===== src/rtl/tt_eval_pkg.sv =====
// rtl/tt_eval_pkg.sv - shared types, constants and helpers for the truth-table evaluator
// Contents:
//   tt_state_t      : evaluator FSM states (IDLE, SWEEP, DONE)
//   TT_W_MAX        : widest supported truth table (N_IN = 8)
//   TT_INIT_DEFAULT : reset truth table for the 4-input default build
//   tt_w(n)         : truth-table width for an n-input function
package tt_eval_pkg;

    typedef enum logic [1:0] {
        IDLE  = 2'd0,
        SWEEP = 2'd1,
        DONE  = 2'd2
    } tt_state_t;

    localparam int TT_W_MAX = 256;

    localparam logic [15:0] TT_INIT_DEFAULT = 16'h381A;

    function automatic int tt_w(input int n);
        return 1 << n;
    endfunction

endpackage


===== src/rtl/tt_sweep_eval_mux.sv =====
// rtl/tt_sweep_eval_mux.sv - combinational TT_W:1 truth-table lookup
// Module tt_lut_mux, shared by the single-evaluation and sweep paths.
// Ports:
//   tt  : truth table, bit i = function value for input index i
//   sel : input index
//   y   : tt[sel]
module tt_lut_mux
    import tt_eval_pkg::*;
#(
    parameter int N_IN = 4,
    localparam int TT_W = tt_w(N_IN)
) (
    input  logic [TT_W-1:0] tt,
    input  logic [N_IN-1:0] sel,
    output logic            y
);

    assign y = tt[sel];

endmodule


===== src/rtl/tt_sweep_eval.sv =====
// rtl/tt_sweep_eval.sv - registered N-input truth-table evaluator with self-check sweep
// Optional feature macro: TT_SWEEP_EN (sweep FSM, index counter, comparator).
// Ports:
//   clk, rst                        : clock, synchronous active-high reset
//   cfg_valid/cfg_ready/cfg_tt      : truth-table reload handshake
//   in_valid/in_ready/in_vec        : evaluation request handshake
//   out_valid/out_ready/out_bit     : evaluation result handshake (1-cycle latency)
//   sweep_start, sweep_expect       : sweep request and golden signature
//   sweep_busy, sweep_done          : sweep in progress / one-cycle completion pulse
//   sweep_match, sweep_sig          : compare result and rebuilt signature
module tt_sweep_eval
    import tt_eval_pkg::*;
#(
    parameter int N_IN = 4,
    localparam int TT_W = tt_w(N_IN),
    parameter logic [TT_W-1:0] TT_INIT = TT_W'(TT_INIT_DEFAULT)
) (
    input  logic            clk,
    input  logic            rst,
    input  logic            cfg_valid,
    output logic            cfg_ready,
    input  logic [TT_W-1:0] cfg_tt,
    input  logic            in_valid,
    output logic            in_ready,
    input  logic [N_IN-1:0] in_vec,
    output logic            out_valid,
    input  logic            out_ready,
    output logic            out_bit,
    input  logic            sweep_start,
    input  logic [TT_W-1:0] sweep_expect,
    output logic            sweep_busy,
    output logic            sweep_done,
    output logic            sweep_match,
    output logic [TT_W-1:0] sweep_sig
);

    logic [TT_W-1:0] tt_q;
    logic [N_IN-1:0] lut_sel;
    logic            lut_y;
    logic            in_accept;
    tt_state_t       state_q;

    assign cfg_ready = (state_q == IDLE);
    assign in_ready  = (state_q == IDLE) && (!out_valid || out_ready);
    assign in_accept = in_valid && in_ready;

    tt_lut_mux #(.N_IN(N_IN)) u_lut_mux (
        .tt  (tt_q),
        .sel (lut_sel),
        .y   (lut_y)
    );

    // The lookup reads tt_q before the load lands, so an evaluation accepted
    // alongside a table load sees the old table.
    always_ff @(posedge clk) begin
        if (rst) begin
            tt_q      <= TT_INIT;
            out_valid <= 1'b0;
            out_bit   <= 1'b0;
        end else begin
            if (cfg_valid && cfg_ready) begin
                tt_q <= cfg_tt;
            end
            if (in_accept) begin
                out_valid <= 1'b1;
                out_bit   <= lut_y;
            end else if (out_ready) begin
                out_valid <= 1'b0;
            end
        end
    end

`ifdef TT_SWEEP_EN

    tt_state_t       state_d;
    logic [N_IN-1:0] idx_q;
    logic            idx_last;
    logic            match_q;
    logic            sig_eq;

    assign idx_last = &idx_q;
    assign sig_eq   = (sweep_sig == sweep_expect);
    assign lut_sel  = (state_q == SWEEP) ? idx_q : in_vec;

    always_ff @(posedge clk) begin
        if (rst) begin
            state_q <= IDLE;
        end else begin
            state_q <= state_d;
        end
    end

    always_comb begin
        state_d = state_q;
        case (state_q)
            IDLE:    if (sweep_start) state_d = SWEEP;
            SWEEP:   if (idx_last)    state_d = DONE;
            DONE:    state_d = IDLE;
            default: state_d = IDLE;
        endcase
    end

    always_ff @(posedge clk) begin
        if (rst) begin
            idx_q     <= '0;
            sweep_sig <= '0;
            match_q   <= 1'b0;
        end else begin
            case (state_q)
                IDLE: begin
                    if (sweep_start) begin
                        idx_q     <= '0;
                        sweep_sig <= '0;
                        match_q   <= 1'b0;
                    end
                end
                SWEEP: begin
                    sweep_sig[idx_q] <= lut_y;
                    // Saturate on the last index rather than wrapping to 0.
                    if (!idx_last) begin
                        idx_q <= idx_q + 1'b1;
                    end
                end
                DONE: begin
                    match_q <= sig_eq;
                end
                default: ;
            endcase
        end
    end

    assign sweep_busy  = (state_q == SWEEP);
    assign sweep_done  = (state_q == DONE);
    // During DONE the live compare is shown so the result is valid with the pulse.
    assign sweep_match = (state_q == DONE) ? sig_eq : match_q;

`else

    logic unused_sweep;

    assign state_q      = IDLE;
    assign lut_sel      = in_vec;
    assign sweep_busy   = 1'b0;
    assign sweep_done   = 1'b0;
    assign sweep_match  = 1'b0;
    assign sweep_sig    = '0;
    assign unused_sweep = ^{sweep_start, sweep_expect};

`endif

endmodule


===== config.mk =====
export PLATFORM = ihp-sg13g2
export DESIGN_NAME = tt_sweep_eval
export DESIGN_NICKNAME = d
export VERILOG_FILES = /design/src/rtl/tt_eval_pkg.sv /design/src/rtl/tt_sweep_eval_mux.sv /design/src/rtl/tt_sweep_eval.sv
export SDC_FILE = /design/constraint.sdc
export NUM_CORES = 1
export LEC_CHECK = 0
export BUFFER_PORTS_ARGS = -buffer_cell sg13g2_buf_2
export CAP_MARGIN = 20
export CORE_MARGIN = 20
export CORE_UTILIZATION = 45
export CTS_BUF_LIST = sg13g2_buf_16
export CTS_CLUSTER_SIZE = 5
export DETAILED_ROUTE_END_ITERATION = 8
export GPL_TIMING_DRIVEN = 0
export PLACE_DENSITY = 0.86
export REMOVE_ABC_BUFFERS = 1
export SYNTH_ARGS = -nofsm -noshare
export SYNTH_HDL_FRONTEND = slang
export SYNTH_HIERARCHICAL = 1
export SYNTH_SLANG_ARGS = --single-unit

===== constraint.sdc =====
create_clock -name clk -period 0.9 [get_ports clk]
set_input_delay 0.135 -clock clk [delete_from_list [all_inputs] [get_ports clk]]
set_output_delay 0.135 -clock clk [all_outputs]
set_load 0.05 [all_outputs]

* Word-level counts from Yosys, hierarchy flattened
Index checks and enable logic that the tools add are counted.
** Cells by class
- Order comparisons :: 1
- Multiplexer cells :: 4
- Reduce and logical (&&, ||, !) cells :: 4
** Operators by type and width (count)
- $lt A4 B5 Y1 const B :: 1
- $bmux W1 S4 :: 1
- $mux W1 :: 3
- $reduce_bool A2 Y1 :: 1
- $logic_and A1 B1 Y1 :: 1
- $logic_not A1 Y1 :: 1
- $logic_or A1 B1 Y1 :: 1
** Word-level totals
- Input bits :: 42
- Output and inout bits :: 23
- Register bits after elaboration :: 18

* Logic depth before layout (Yosys ltp)
Gate-level depths: netlist of run 1.
- Depth after elaboration :: 4
- Mapped depth :: 4
- Depth with buffers taken out :: 4

* By module
The synthesis of run 1 kept the hierarchy.
** By module, submodules not included
- tt_sweep_eval :: instances 1, cells each 94, area an instance 1622.1 µm²
- tt_lut_mux :: instances 1, cells each 5, area an instance 190.5 µm²

* Worst setup path after synthesis of run 1
Ideal clock, no wire load.
- Path type :: register to register
- From :: reg out_valid
- To :: reg out_bit
- Setup time :: 124 ps
- Clock period less this slack :: 910 ps
- Path buffers :: 0
- Required time :: 776 ps
- Stages on the path, launching flop included :: 5
- Arrival :: 786 ps
- Slack :: -10 ps
- Cells stage by stage :: dfrbpq_1 -> nor2b_1 -> inv_1 -> nand3_1 -> a21oi_1
** On the way
- Longest elaborated chain between the ends :: 3
** Ends and longest elaborated chain
- from (decl) :: line tt_sweep_eval.sv:26 : output logic out_valid,
- from (signal assigned) :: line tt_sweep_eval.sv:58 : out_valid <= 1'b0;
- from (signal assigned) :: line tt_sweep_eval.sv:65 : out_valid <= 1'b1;
- from (signal assigned) :: line tt_sweep_eval.sv:68 : out_valid <= 1'b0;
- $logic_not A1 Y1 :: line tt_sweep_eval.sv:44 : assign in_ready = (state_q == IDLE) && (!out_valid || out_ready);
- $logic_or A1 B1 Y1 :: line tt_sweep_eval.sv:44
- net in_ready :: line tt_sweep_eval.sv:24 : output logic in_ready,
- $logic_and A1 B1 Y1 :: line tt_sweep_eval.sv:45 : assign in_accept = in_valid && in_ready;
- to (signal assigned) :: line tt_sweep_eval.sv:66 : out_bit <= lut_y;
- to (decl) :: line tt_sweep_eval.sv:28 : output logic out_bit,
The timed path passes the listed nets, and every way through them passes these cells.
A chain may end at the register's enable or synchronous reset.

* Final worst setup path of run 1
- From :: reg tt_q[9]
- To :: reg out_bit
** On the way
- Longest elaborated chain between the ends :: 2
** Ends and longest elaborated chain
- from (decl) :: line tt_sweep_eval.sv:37 : logic [TT_W-1:0] tt_q;
- from (signal assigned) :: line tt_sweep_eval.sv:62 : tt_q <= cfg_tt;
- $bmux W1 S4 :: line tt_sweep_eval_mux.sv:18 : assign y = tt[sel];
- $mux W1 (not written as such) :: line tt_sweep_eval_mux.sv:18
- net lut_y :: line tt_sweep_eval.sv:39 : logic lut_y;
The timed path passes the listed nets, and every way through them passes these cells. The select of a mux whose other input is x is not followed.

==> run summary, run 1 <==
===========================================================================================
Count of non-filler cells in the finished layout .............................          152
Arrival time of the worst setup path .........................................      0.81 ns
Kind of launch point of the worst setup path .................................         flop
Wire length of the first global-routing pass .................................      5300 µm
DRC violation count after routing ............................................            0
Setup Viol. Count Final ......................................................            0
Clock Root Buffer ............................................................       buf_16
Worst slew margin ............................................................        0.935
Type of the setup path with the least slack ..................................      reg2reg
Cell taking the most area after synthesis ....................................     dfrbpq_1
Placed standard-cell area ....................................................     2120 µm²
Worst-Margin Slew ............................................................     0.163 ns
Peak Freq ....................................................................     1.24 GHz
DIE AREA .....................................................................    10700 µm²
Ant. Diodes ..................................................................            0
Starting Density .............................................................        0.477
WL/cell ......................................................................      23.5 µm
Hold Crit Class ..............................................................       in2reg
Max-slew violation count .....................................................            0
Slowest cell on crit path ....................................................     dfrbpq_1
Vert. Die Dim ................................................................       103 µm
Distinct cell type count of the synthesized netlist ..........................           18
Synthesized area per cell ....................................................     18.3 µm²
Post-synth design cell area ..................................................     1810 µm²
Largest fanout on the critical path ..........................................            2
Number of buffers on the longest clock path ..................................            2
Power per cell area ..........................................................  1040 nW/µm²
Count of max-cap constraint violations .......................................            0
Grt total ovfl ...............................................................            0
Kind of end point of the critical path .......................................         flop
All-Layer GR Usage ...........................................................       0.0479
#FFs+latches synth ...........................................................           18
Most frequent cells in the layout ............................................ buf_2 (27), tiehi (19), tielo (19), dfrbpq_1 (18), a21oi_1 (12)
Setup repair bufs after CTS ..................................................            0
Cell seen most often among critical-path stages ..............................       mux4_1
Worst clock skew .............................................................  0.000484 ns
# placed instances ...........................................................          145
Port Buffers .................................................................           27
Hold-fix buffers, CTS ........................................................            0
Die span in x ................................................................       103 µm
H-tree Lvls ..................................................................            2
Sinks on the clock net .......................................................           18
Antenna Violating Nets Remaining .............................................            0
Number of rows created at floorplan ..........................................           16
Leakage power figure .........................................................       104 nW
Number of vias in the routed layout ..........................................          696
Final estimated routing congestion in global placement .......................        0.547
Detailed-router iteration count before antenna repair ........................            3
Maximum number of pins on one net before global-route repair .................            9
Number of max-fanout violations in the final report ..........................            0
Most area-consuming cells after synthesis .................................... dfrbpq_1 (49%), mux4_1 (11%), buf_1 (8.0%)
Final clock period utilization by the worst path .............................        0.898
WP buf/inv ...................................................................            0
Ordered cell list for the critical path ...................................... mux4_1 > mux4_1 > nand3_1 > a21oi_1
CTS clk-pin slew, worst paths ................................................      0.02 ns
Final count of hold timing violations ........................................            0
Largest voltage drop on the vdd net ..........................................      5.50 mV
Antenna violations before repair .............................................            0
Slowest stage delay, CP ......................................................      0.19 ns
Proportion of netlist area held by the largest area contributor ..............        0.486
Synthesized netlist cell count ...............................................           99
Sum of routed wire length over all layers ....................................      3580 µm
TAP cells ....................................................................            0
Final instance area ..........................................................     2360 µm²
Unrepaired setup endpoints after global routing ..............................           no
Cts repair resizes ...........................................................            0
Num ports ....................................................................           65
Net total in the final layout ................................................          194
Min Tclk post-route ..........................................................     0.808 ns
Most common cell after layout, fill and taps aside ...........................        buf_2
Total negative setup slack ...................................................         0 ns
Data required time of the critical path ......................................      0.90 ns
Vias in the first global route ...............................................          737
Number of buffers created by CTS .............................................            5
Family of cells with the greatest summed delay on the critical path .......... multiplexers
Number of design-rule violations left by the first detailed-router iteration .           16
Clock network latency to the later pin of the worst-skew pair ................      0.13 ns
Share of final-layout standard cells stronger than drive strength 1 ..........        0.211
Final HPWL from detailed placement ...........................................      3050 µm
TritonCTS clock tree .........................................................         done
Number of warnings printed during yosys synthesis ............................            4
Sequential cell area fraction in the yosys report ............................        0.486
Routed via count divided by cell count .......................................         4.58
Placeable core region ........................................................     3800 µm²
Final Hold Slack .............................................................     0.182 ns
Result of the run ............................................................ finished clean
Area Overhead vs Synth .......................................................        30.3%
===========================================================================================
## path summary, 6_finish.rpt
kind / from / cells past startpoint / to / slack, ns
worst max-delay path: tt_q[9] / 4 / out_bit / 0.09
worst min register to register: tt_q[7] / 2 / tt_q[7] / 0.31
worst min-delay path: cfg_tt[7] / 3 / tt_q[7] / 0.18
worst max register to register: tt_q[9] / 4 / out_bit / 0.09
## per-stage QoR
stage | utilization | setup slack (ns) | power, mW
6_report | 0.621 | 0.0917 | 2.47
5_1_grt | 0.621 | 0.0459 | 2.54
4_1_cts | 0.621 | 0.0909 | 2.48
3_5_place_dp | 0.559 | -0.0443 | 1.39
3_3_place_gp | 0.543 | -0.00994 | 1.37
2_1_floorplan | - | -0.00971 | 1.30
## Yosys cell counts
cell / instances
a21oi_1: 12
buf_1: 20
buf_16: 1
buf_2: 1
buf_4: 2
buf_8: 1
dfrbpq_1: 18
inv_1: 2
mux2_1: 6
mux4_1: 5
nand2_1: 10
nand2b_1: 10
nand3_1: 1
nor2b_1: 1
o21ai_1: 1
or2_1: 6
tiehi: 1
tielo: 1
## tightest hold or removal path, delay by kind of cell
family / cells / cell delay (ns)
AO/OA/AOI/OAI: 1 / 0.05
buffers and inverters: 1 / 0.06
AND/OR/NAND/NOR: 1 / 0.04
## cell type report
type	instances	area, µm²
Clock buffer	5	227
Clock inverter	2	10.9
Timing Repair Buffer	35	303
Inverter	2	10.9
Fill cell	206	1440
Tie cell	38	276
Multi-Input combinational cell	52	653
Sequential cell	18	882
## flip-flops by register name, indices dropped and copies added, names as in the netlist
name and cells:
tt_q 16, out_valid 1, out_bit 1
## routing by layer
layer / up-vias / global-route usage / routed length [µm]
Metal5: - / 0 / 0
Metal4: 0 / 0 / 0
Metal3: 0 / 0.0784 / 1710
Metal2: 296 / 0.119 / 1870
Metal1: 400 / - / -
## where the power goes
part | internal (mW) | switching, mW | total (mW)
registers | 1.11 | 0.0146 | 1.12
clock network | 0.814 | 0.266 | 1.08
logic | 0.0973 | 0.165 | 0.263
total | 2.02 | 0.446 | 2.47
## kinds of logic (layout without fill, tap and decap cells)
| kind of cell | count (synthesis) | count (layout) | synth area share |
|---|---|---|---|
| flip-flops | 18 | 18 | 0.486 |
| AND/OR/NAND/NOR | 28 | 28 | 0.130 |
| other | 2 | 38 | 0.00801 |
| multiplexers | 11 | 11 | 0.165 |
| buffers and inverters | 27 | 44 | 0.145 |
| AO/OA/AOI/OAI | 13 | 13 | 0.0651 |
(Power assumes the default switching activity.)
==> run 2: changes to the inputs <==
RECOVER_POWER = 100   (was not set)
==> run 2 against run 1 <==
Compared with the run above:
- first-iteration DRC count up 6.3%
- critical path depth unchanged
- routed wire length down 0.22%
- global-route usage unchanged
- final cell count unchanged
- worst hold slack unchanged
- sequential power about the same
- worst setup slack about the same
- maximum frequency unchanged
- via count down 0.86%
- utilization down 0.095 points
- sequential share of layout area up 0.057 points
==> run summary, run 2 (synthesized netlist as in run 1, its figures left out) <==
===========================================================================================
Hold worst-path end ..........................................................      tt_q[7]
DIE AREA .....................................................................    10700 µm²
Leakage power figure .........................................................       104 nW
Count of max-cap constraint violations .......................................            0
Number of instances on the worst hold path ...................................            3
CTS clk-pin slew, worst paths ................................................      0.02 ns
Net total in the final layout ................................................          194
Kind of end point of the critical path .......................................         flop
Setup Viol. Count Final ......................................................            0
Cts repair resizes ...........................................................            0
Routed via count divided by cell count .......................................         4.54
Ant. Diodes ..................................................................            0
Number of design-rule violations left by the first detailed-router iteration .           17
Die span in x ................................................................       103 µm
Result of the run ............................................................ finished clean
Wire length of the first global-routing pass .................................      5300 µm
Worst clock skew .............................................................  0.000484 ns
Num ports ....................................................................           65
WP buf/inv ...................................................................            0
# placed instances ...........................................................          145
Power per cell area ..........................................................  1050 nW/µm²
Starting Density .............................................................        0.477
Ordered cell list for the critical path ...................................... mux4_1 > mux4_1 > nand3_1 > a21oi_1
Share of final-layout standard cells stronger than drive strength 1 ..........        0.197
Setup repair bufs after CTS ..................................................            0
Launching point of the worst reg2reg path ....................................      tt_q[9]
Cell seen most often among critical-path stages ..............................       mux4_1
Number of rows created at floorplan ..........................................           16
Final instance area ..........................................................     2360 µm²
Number of max-fanout violations in the final report ..........................            0
Vias in the first global route ...............................................          737
Area Overhead vs Synth .......................................................        30.1%
All-Layer GR Usage ...........................................................       0.0479
Family of cells with the greatest summed delay on the critical path .......... multiplexers
Clock network latency to the later pin of the worst-skew pair ................      0.13 ns
Slowest stage delay, CP ......................................................      0.19 ns
Hold-fix buffers, CTS ........................................................            0
Final clock period utilization by the worst path .............................        0.898
Detailed-router iteration count before antenna repair ........................            3
Type of the setup path with the least slack ..................................      reg2reg
Slowest cell on crit path ....................................................     dfrbpq_1
Arrival time of the worst setup path .........................................      0.81 ns
Largest fanout on the critical path ..........................................            2
Worst Hold Launch ............................................................    cfg_tt[7]
TAP cells ....................................................................            0
H-tree Lvls ..................................................................            2
Largest voltage drop on the vdd net ..........................................      5.50 mV
Count of non-filler cells in the finished layout .............................          152
Antenna Violating Nets Remaining .............................................            0
Final estimated routing congestion in global placement .......................        0.547
Vert. Die Dim ................................................................       103 µm
Clock Root Buffer ............................................................       buf_16
DRC violation count after routing ............................................            0
Number of buffers on the longest clock path ..................................            2
Number of vias in the routed layout ..........................................          690
Most common cell after layout, fill and taps aside ...........................        buf_2
Unrepaired setup endpoints after global routing ..............................           no
Total negative setup slack ...................................................         0 ns
Max-slew violation count .....................................................            0
Hold Crit Class ..............................................................       in2reg
Min Tclk post-route ..........................................................     0.808 ns
Worst slew margin ............................................................        0.910
Sinks on the clock net .......................................................           18
Port Buffers .................................................................           27
Placeable core region ........................................................     3800 µm²
WL/cell ......................................................................      23.5 µm
Grt total ovfl ...............................................................            0
Cell depth of the worst flop-to-flop path ....................................            4
Placed standard-cell area ....................................................     2120 µm²
Endpoint of the most critical register-to-register path ......................      out_bit
Antenna violations before repair .............................................            0
Sum of routed wire length over all layers ....................................      3570 µm
Flip-flop count of the largest register, all copies and words added ..........           16
Maximum number of pins on one net before global-route repair .................            9
TritonCTS clock tree .........................................................         done
Slack of the worst reg-to-reg path ...........................................      0.09 ns
Data required time of the critical path ......................................      0.90 ns
Worst-Margin Slew ............................................................     0.226 ns
Largest registers ............................................................ tt_q x16, out_bit x1, out_valid x1
Number of buffers created by CTS .............................................            5
Kind of launch point of the worst setup path .................................         flop
Final count of hold timing violations ........................................            0
Peak Freq ....................................................................     1.24 GHz
Most flop-heavy register .....................................................         tt_q
Final HPWL from detailed placement ...........................................      3050 µm
Total stage count of the critical path .......................................            4
Most frequent cells in the layout ............................................ buf_2 (25), tiehi (19), tielo (19), dfrbpq_1 (18), a21oi_1 (12)
===========================================================================================
-- run 2: cell types whose count changed in the layout (fill, tap and decap cells not counted) --
cell   before  now
buf_1       8   10
buf_2      27   25
-- run 2: how the worst max path moves through the flow --
stage	startpoint	end	slack (ns)
after floorplan	out_valid	out_bit	-0.01
after global placement	in_vec[2]	out_bit	-0.01
after CTS	tt_q[9]	out_bit	0.09
final	tt_q[9]	out_bit	0.09
after global routing	tt_q[9]	out_bit	0.05
after detailed placement	in_vec[2]	out_bit	-0.04
-- run 2: layout make-up --
class                   instances  area (µm²)
repair buffers                 35         299
flip-flops and latches         18         882
tie cells                      38         276
fillers                       208        1440
inverters                       2        10.9
clock buffers                   5         227
clock inverters                 2        10.9
multi-input cells              52         653
-- run 2: power by group --
| group | switching, mW | internal (mW) |
|---|---|---|
| Clock | 0.266 | 0.814 |
| Sequential | 0.0143 | 1.11 |
| Combinational | 0.165 | 0.0959 |
| Total | 0.446 | 2.02 |
-- run 2: worst reg2reg max path, stage delays in order, from the launching register on --
cell,delay [ns]
dfrbpq_1,0.19
mux4_1,0.18
mux4_1,0.17
nand3_1,0.07
a21oi_1,0.07
-- run 2: per-stage QoR --
step | power (mW) | utilization | setup slack, ns | hold slack, ns
after floorplan | 1.30 | - | -0.00971 | 0.188
after global placement | 1.37 | 0.543 | -0.00994 | 0.293
after detailed placement | 1.39 | 0.559 | -0.0443 | 0.302
after CTS | 2.48 | 0.621 | 0.0909 | 0.178
after global routing | 2.53 | 0.620 | 0.0459 | 0.179
final | 2.47 | 0.620 | 0.0917 | 0.182
-- run 2: metal layers --
| layer | global-route usage | vias up | routed length, µm | part of all wire |
|---|---|---|---|---|
| Metal5 | 0 | - | 0 | 0 |
| Metal4 | 0 | 0 | 0 | 0 |
| Metal3 | 0.0784 | 0 | 1710 | 0.48 |
| Metal2 | 0.119 | 290 | 1870 | 0.52 |
| Metal1 | - | 400 | - | - |
==> run 3: changes to the inputs <==
MAX_ROUTING_LAYER = Metal4   (was not set)
==> run 3 against run 2 <==
Compared with the run above:
- via count up 1.6%
- cell area stayed put
- global-route usage is 1.9 points higher
- final cell count unchanged
- first-iteration DRC count fell by 18%
- sequential share of layout area did not move
- sequential cell count did not move
- worst setup slack lost 0.0031 ns
- critical path depth stayed put
- utilization is the same
- clock skew barely moved
- critical endpoint unchanged
==> run summary, run 3 (synthesized netlist as in run 1, its figures left out) <==
===========================================================================================
Share of final-layout standard cells stronger than drive strength 1 ..........        0.197
Metal4 Track Usage GR ........................................................            0
WL/cell ......................................................................      23.5 µm
Unrepaired setup endpoints after global routing ..............................           no
Flip-flop count of the largest register, all copies and words added ..........           16
Final estimated routing congestion in global placement .......................        0.682
Wire length of the first global-routing pass .................................      5320 µm
Largest fanout on the critical path ..........................................            2
Largest registers ............................................................ tt_q x16, out_bit x1, out_valid x1
Part of the total power dissipated in sequential elements ....................        0.456
Min Tclk post-route ..........................................................     0.811 ns
Number of rows created at floorplan ..........................................           16
Final Power ..................................................................      2.47 mW
Clock Root Buffer ............................................................       buf_16
Largest voltage drop on the vdd net ..........................................      5.55 mV
Count of max-cap constraint violations .......................................            0
Sinks on the clock net .......................................................           18
Number of buffers on the longest clock path ..................................            2
DIE AREA .....................................................................    10700 µm²
Most frequent cells in the layout ............................................ buf_2 (25), tiehi (19), tielo (19), dfrbpq_1 (18), a21oi_1 (12)
Net switching component of the power .........................................     0.448 mW
TritonCTS clock tree .........................................................         done
CTS clk-pin slew, worst paths ................................................      0.02 ns
Most common cell after layout, fill and taps aside ...........................        buf_2
Grt Metal2 use ...............................................................        0.119
Number of vias in the routed layout ..........................................          701
Hold Crit Class ..............................................................       in2reg
Routed via count divided by cell count .......................................         4.61
Type of the setup path with the least slack ..................................      reg2reg
Final count of hold timing violations ........................................            0
Logic pwr share ..............................................................        0.106
Endpoint of the most critical register-to-register path ......................      out_bit
Worst clock skew .............................................................  0.000385 ns
Port Buffers .................................................................           27
Leakage power figure .........................................................       104 nW
Hold-fix buffers, CTS ........................................................            0
TAP cells ....................................................................            0
Vert. Die Dim ................................................................       103 µm
Cts repair resizes ...........................................................            0
Arrival time of the worst setup path .........................................      0.81 ns
Number of inserted filler cells in the final layout ..........................          208
Number of max-fanout violations in the final report ..........................            0
GR Layer Usage Metal3 ........................................................       0.0784
Kind of launch point of the worst setup path .................................         flop
Ant. Diodes ..................................................................            0
Power per cell area ..........................................................  1050 nW/µm²
Setup Viol. Count Final ......................................................            0
Worst-Margin Slew ............................................................     0.226 ns
Most flop-heavy register .....................................................         tt_q
Place WS .....................................................................   -0.0443 ns
Cell depth of the worst flop-to-flop path ....................................            4
Clock network latency to the later pin of the worst-skew pair ................      0.13 ns
Area Overhead vs Synth .......................................................        30.1%
Num ports ....................................................................           65
Result of the run ............................................................ finished clean
Count of non-filler cells in the finished layout .............................          152
Max-slew violation count .....................................................            0
Setup repair bufs after CTS ..................................................            0
Vias in the first global route ...............................................          746
Portion of total power attributed to the clock network .......................        0.438
Die span in x ................................................................       103 µm
Detailed-router iteration count before antenna repair ........................            3
Peak Freq ....................................................................     1.23 GHz
Grt total ovfl ...............................................................            0
Critical Path Start ..........................................................      tt_q[9]
Net total in the final layout ................................................          194
# placed instances ...........................................................          145
Starting Density .............................................................        0.477
Data required time of the critical path ......................................      0.90 ns
DRC violation count after routing ............................................            0
Switching portion of total power .............................................        0.181
Number of design-rule violations left by the first detailed-router iteration .           14
Kind of end point of the critical path .......................................         flop
Critical path endpoint .......................................................      out_bit
All-Layer GR Usage ...........................................................       0.0670
Launching point of the worst reg2reg path ....................................      tt_q[9]
Final clock period utilization by the worst path .............................        0.902
Number of buffers created by CTS .............................................            5
Placeable core region ........................................................     3800 µm²
Final worst setup slack ......................................................    0.0886 ns
Antenna violations before repair .............................................            0
Int Pwr ......................................................................      2.02 mW
H-tree Lvls ..................................................................            2
Most crowded layer after global routing ......................................       Metal2
Worst slew margin ............................................................        0.910
Antenna Violating Nets Remaining .............................................            0
Maximum number of pins on one net before global-route repair .................            9
Slack of the worst reg-to-reg path ...........................................      0.09 ns
Sum of routed wire length over all layers ....................................      3580 µm
Final HPWL from detailed placement ...........................................      3050 µm
===========================================================================================
## run 3: cell counts in the layout (fill, tap and decap cells not counted)
No cell type changed its count.
## run 3: stage by stage
stage,hold WS (ns),utilization,area [µm²],setup TNS [ns]
after floorplan,0.188,-,1820,-0.00971
after global placement,0.293,0.543,2070,-0.00994
after detailed placement,0.302,0.559,2120,-0.0443
after CTS,0.178,0.621,2360,0
after global routing,0.179,0.620,2360,0
final,0.182,0.620,2360,0
## run 3: worst min-delay path by stage
stage | start | end | cells past startpoint
3_5_place_dp | tt_q[7] | tt_q[7] | 2
6_report | cfg_tt[7] | tt_q[7] | 3
2_1_floorplan | rst | out_bit | 1
5_1_grt | cfg_tt[7] | tt_q[7] | 3
4_1_cts | cfg_tt[7] | tt_q[7] | 3
3_3_place_gp | tt_q[5] | tt_q[5] | 2
## run 3: area by class of cell
class                      count  area (µm²)  share of cell area
clock buffer                   5         227              0.0962
clock inverter                 2        10.9             0.00462
inverter                       2        10.9             0.00462
multi-input combinational     52         653               0.277
sequential                    18         882               0.374
tie                           38         276               0.117
timing repair buffer          35         299               0.127
## run 3: critical path, stage by stage, from the launching register on
cell and delay, ns:
dfrbpq_1 0.19, mux4_1 0.18, mux4_1 0.17, nand3_1 0.07, a21oi_1 0.07
## run 3: power groups by stage
| stage | Clock (mW) | Combinational [mW] | Sequential, mW |
|---|---|---|---|
| final | 1.08 | 0.261 | 1.12 |
| after floorplan | 0 | 0.166 | 1.14 |
| after detailed placement | 0 | 0.256 | 1.13 |
| after global routing | 1.13 | 0.280 | 1.13 |
| after global placement | 0 | 0.242 | 1.13 |
| after CTS | 1.09 | 0.257 | 1.13 |
## run 3: per-layer routing
layer   routed length [µm]  share of wire  up-vias
Metal2                1860           0.52      301
Metal3                1720           0.48        0
Metal1                   -              -      400
Metal4                   0              0        0
Metal5                   0              0        -
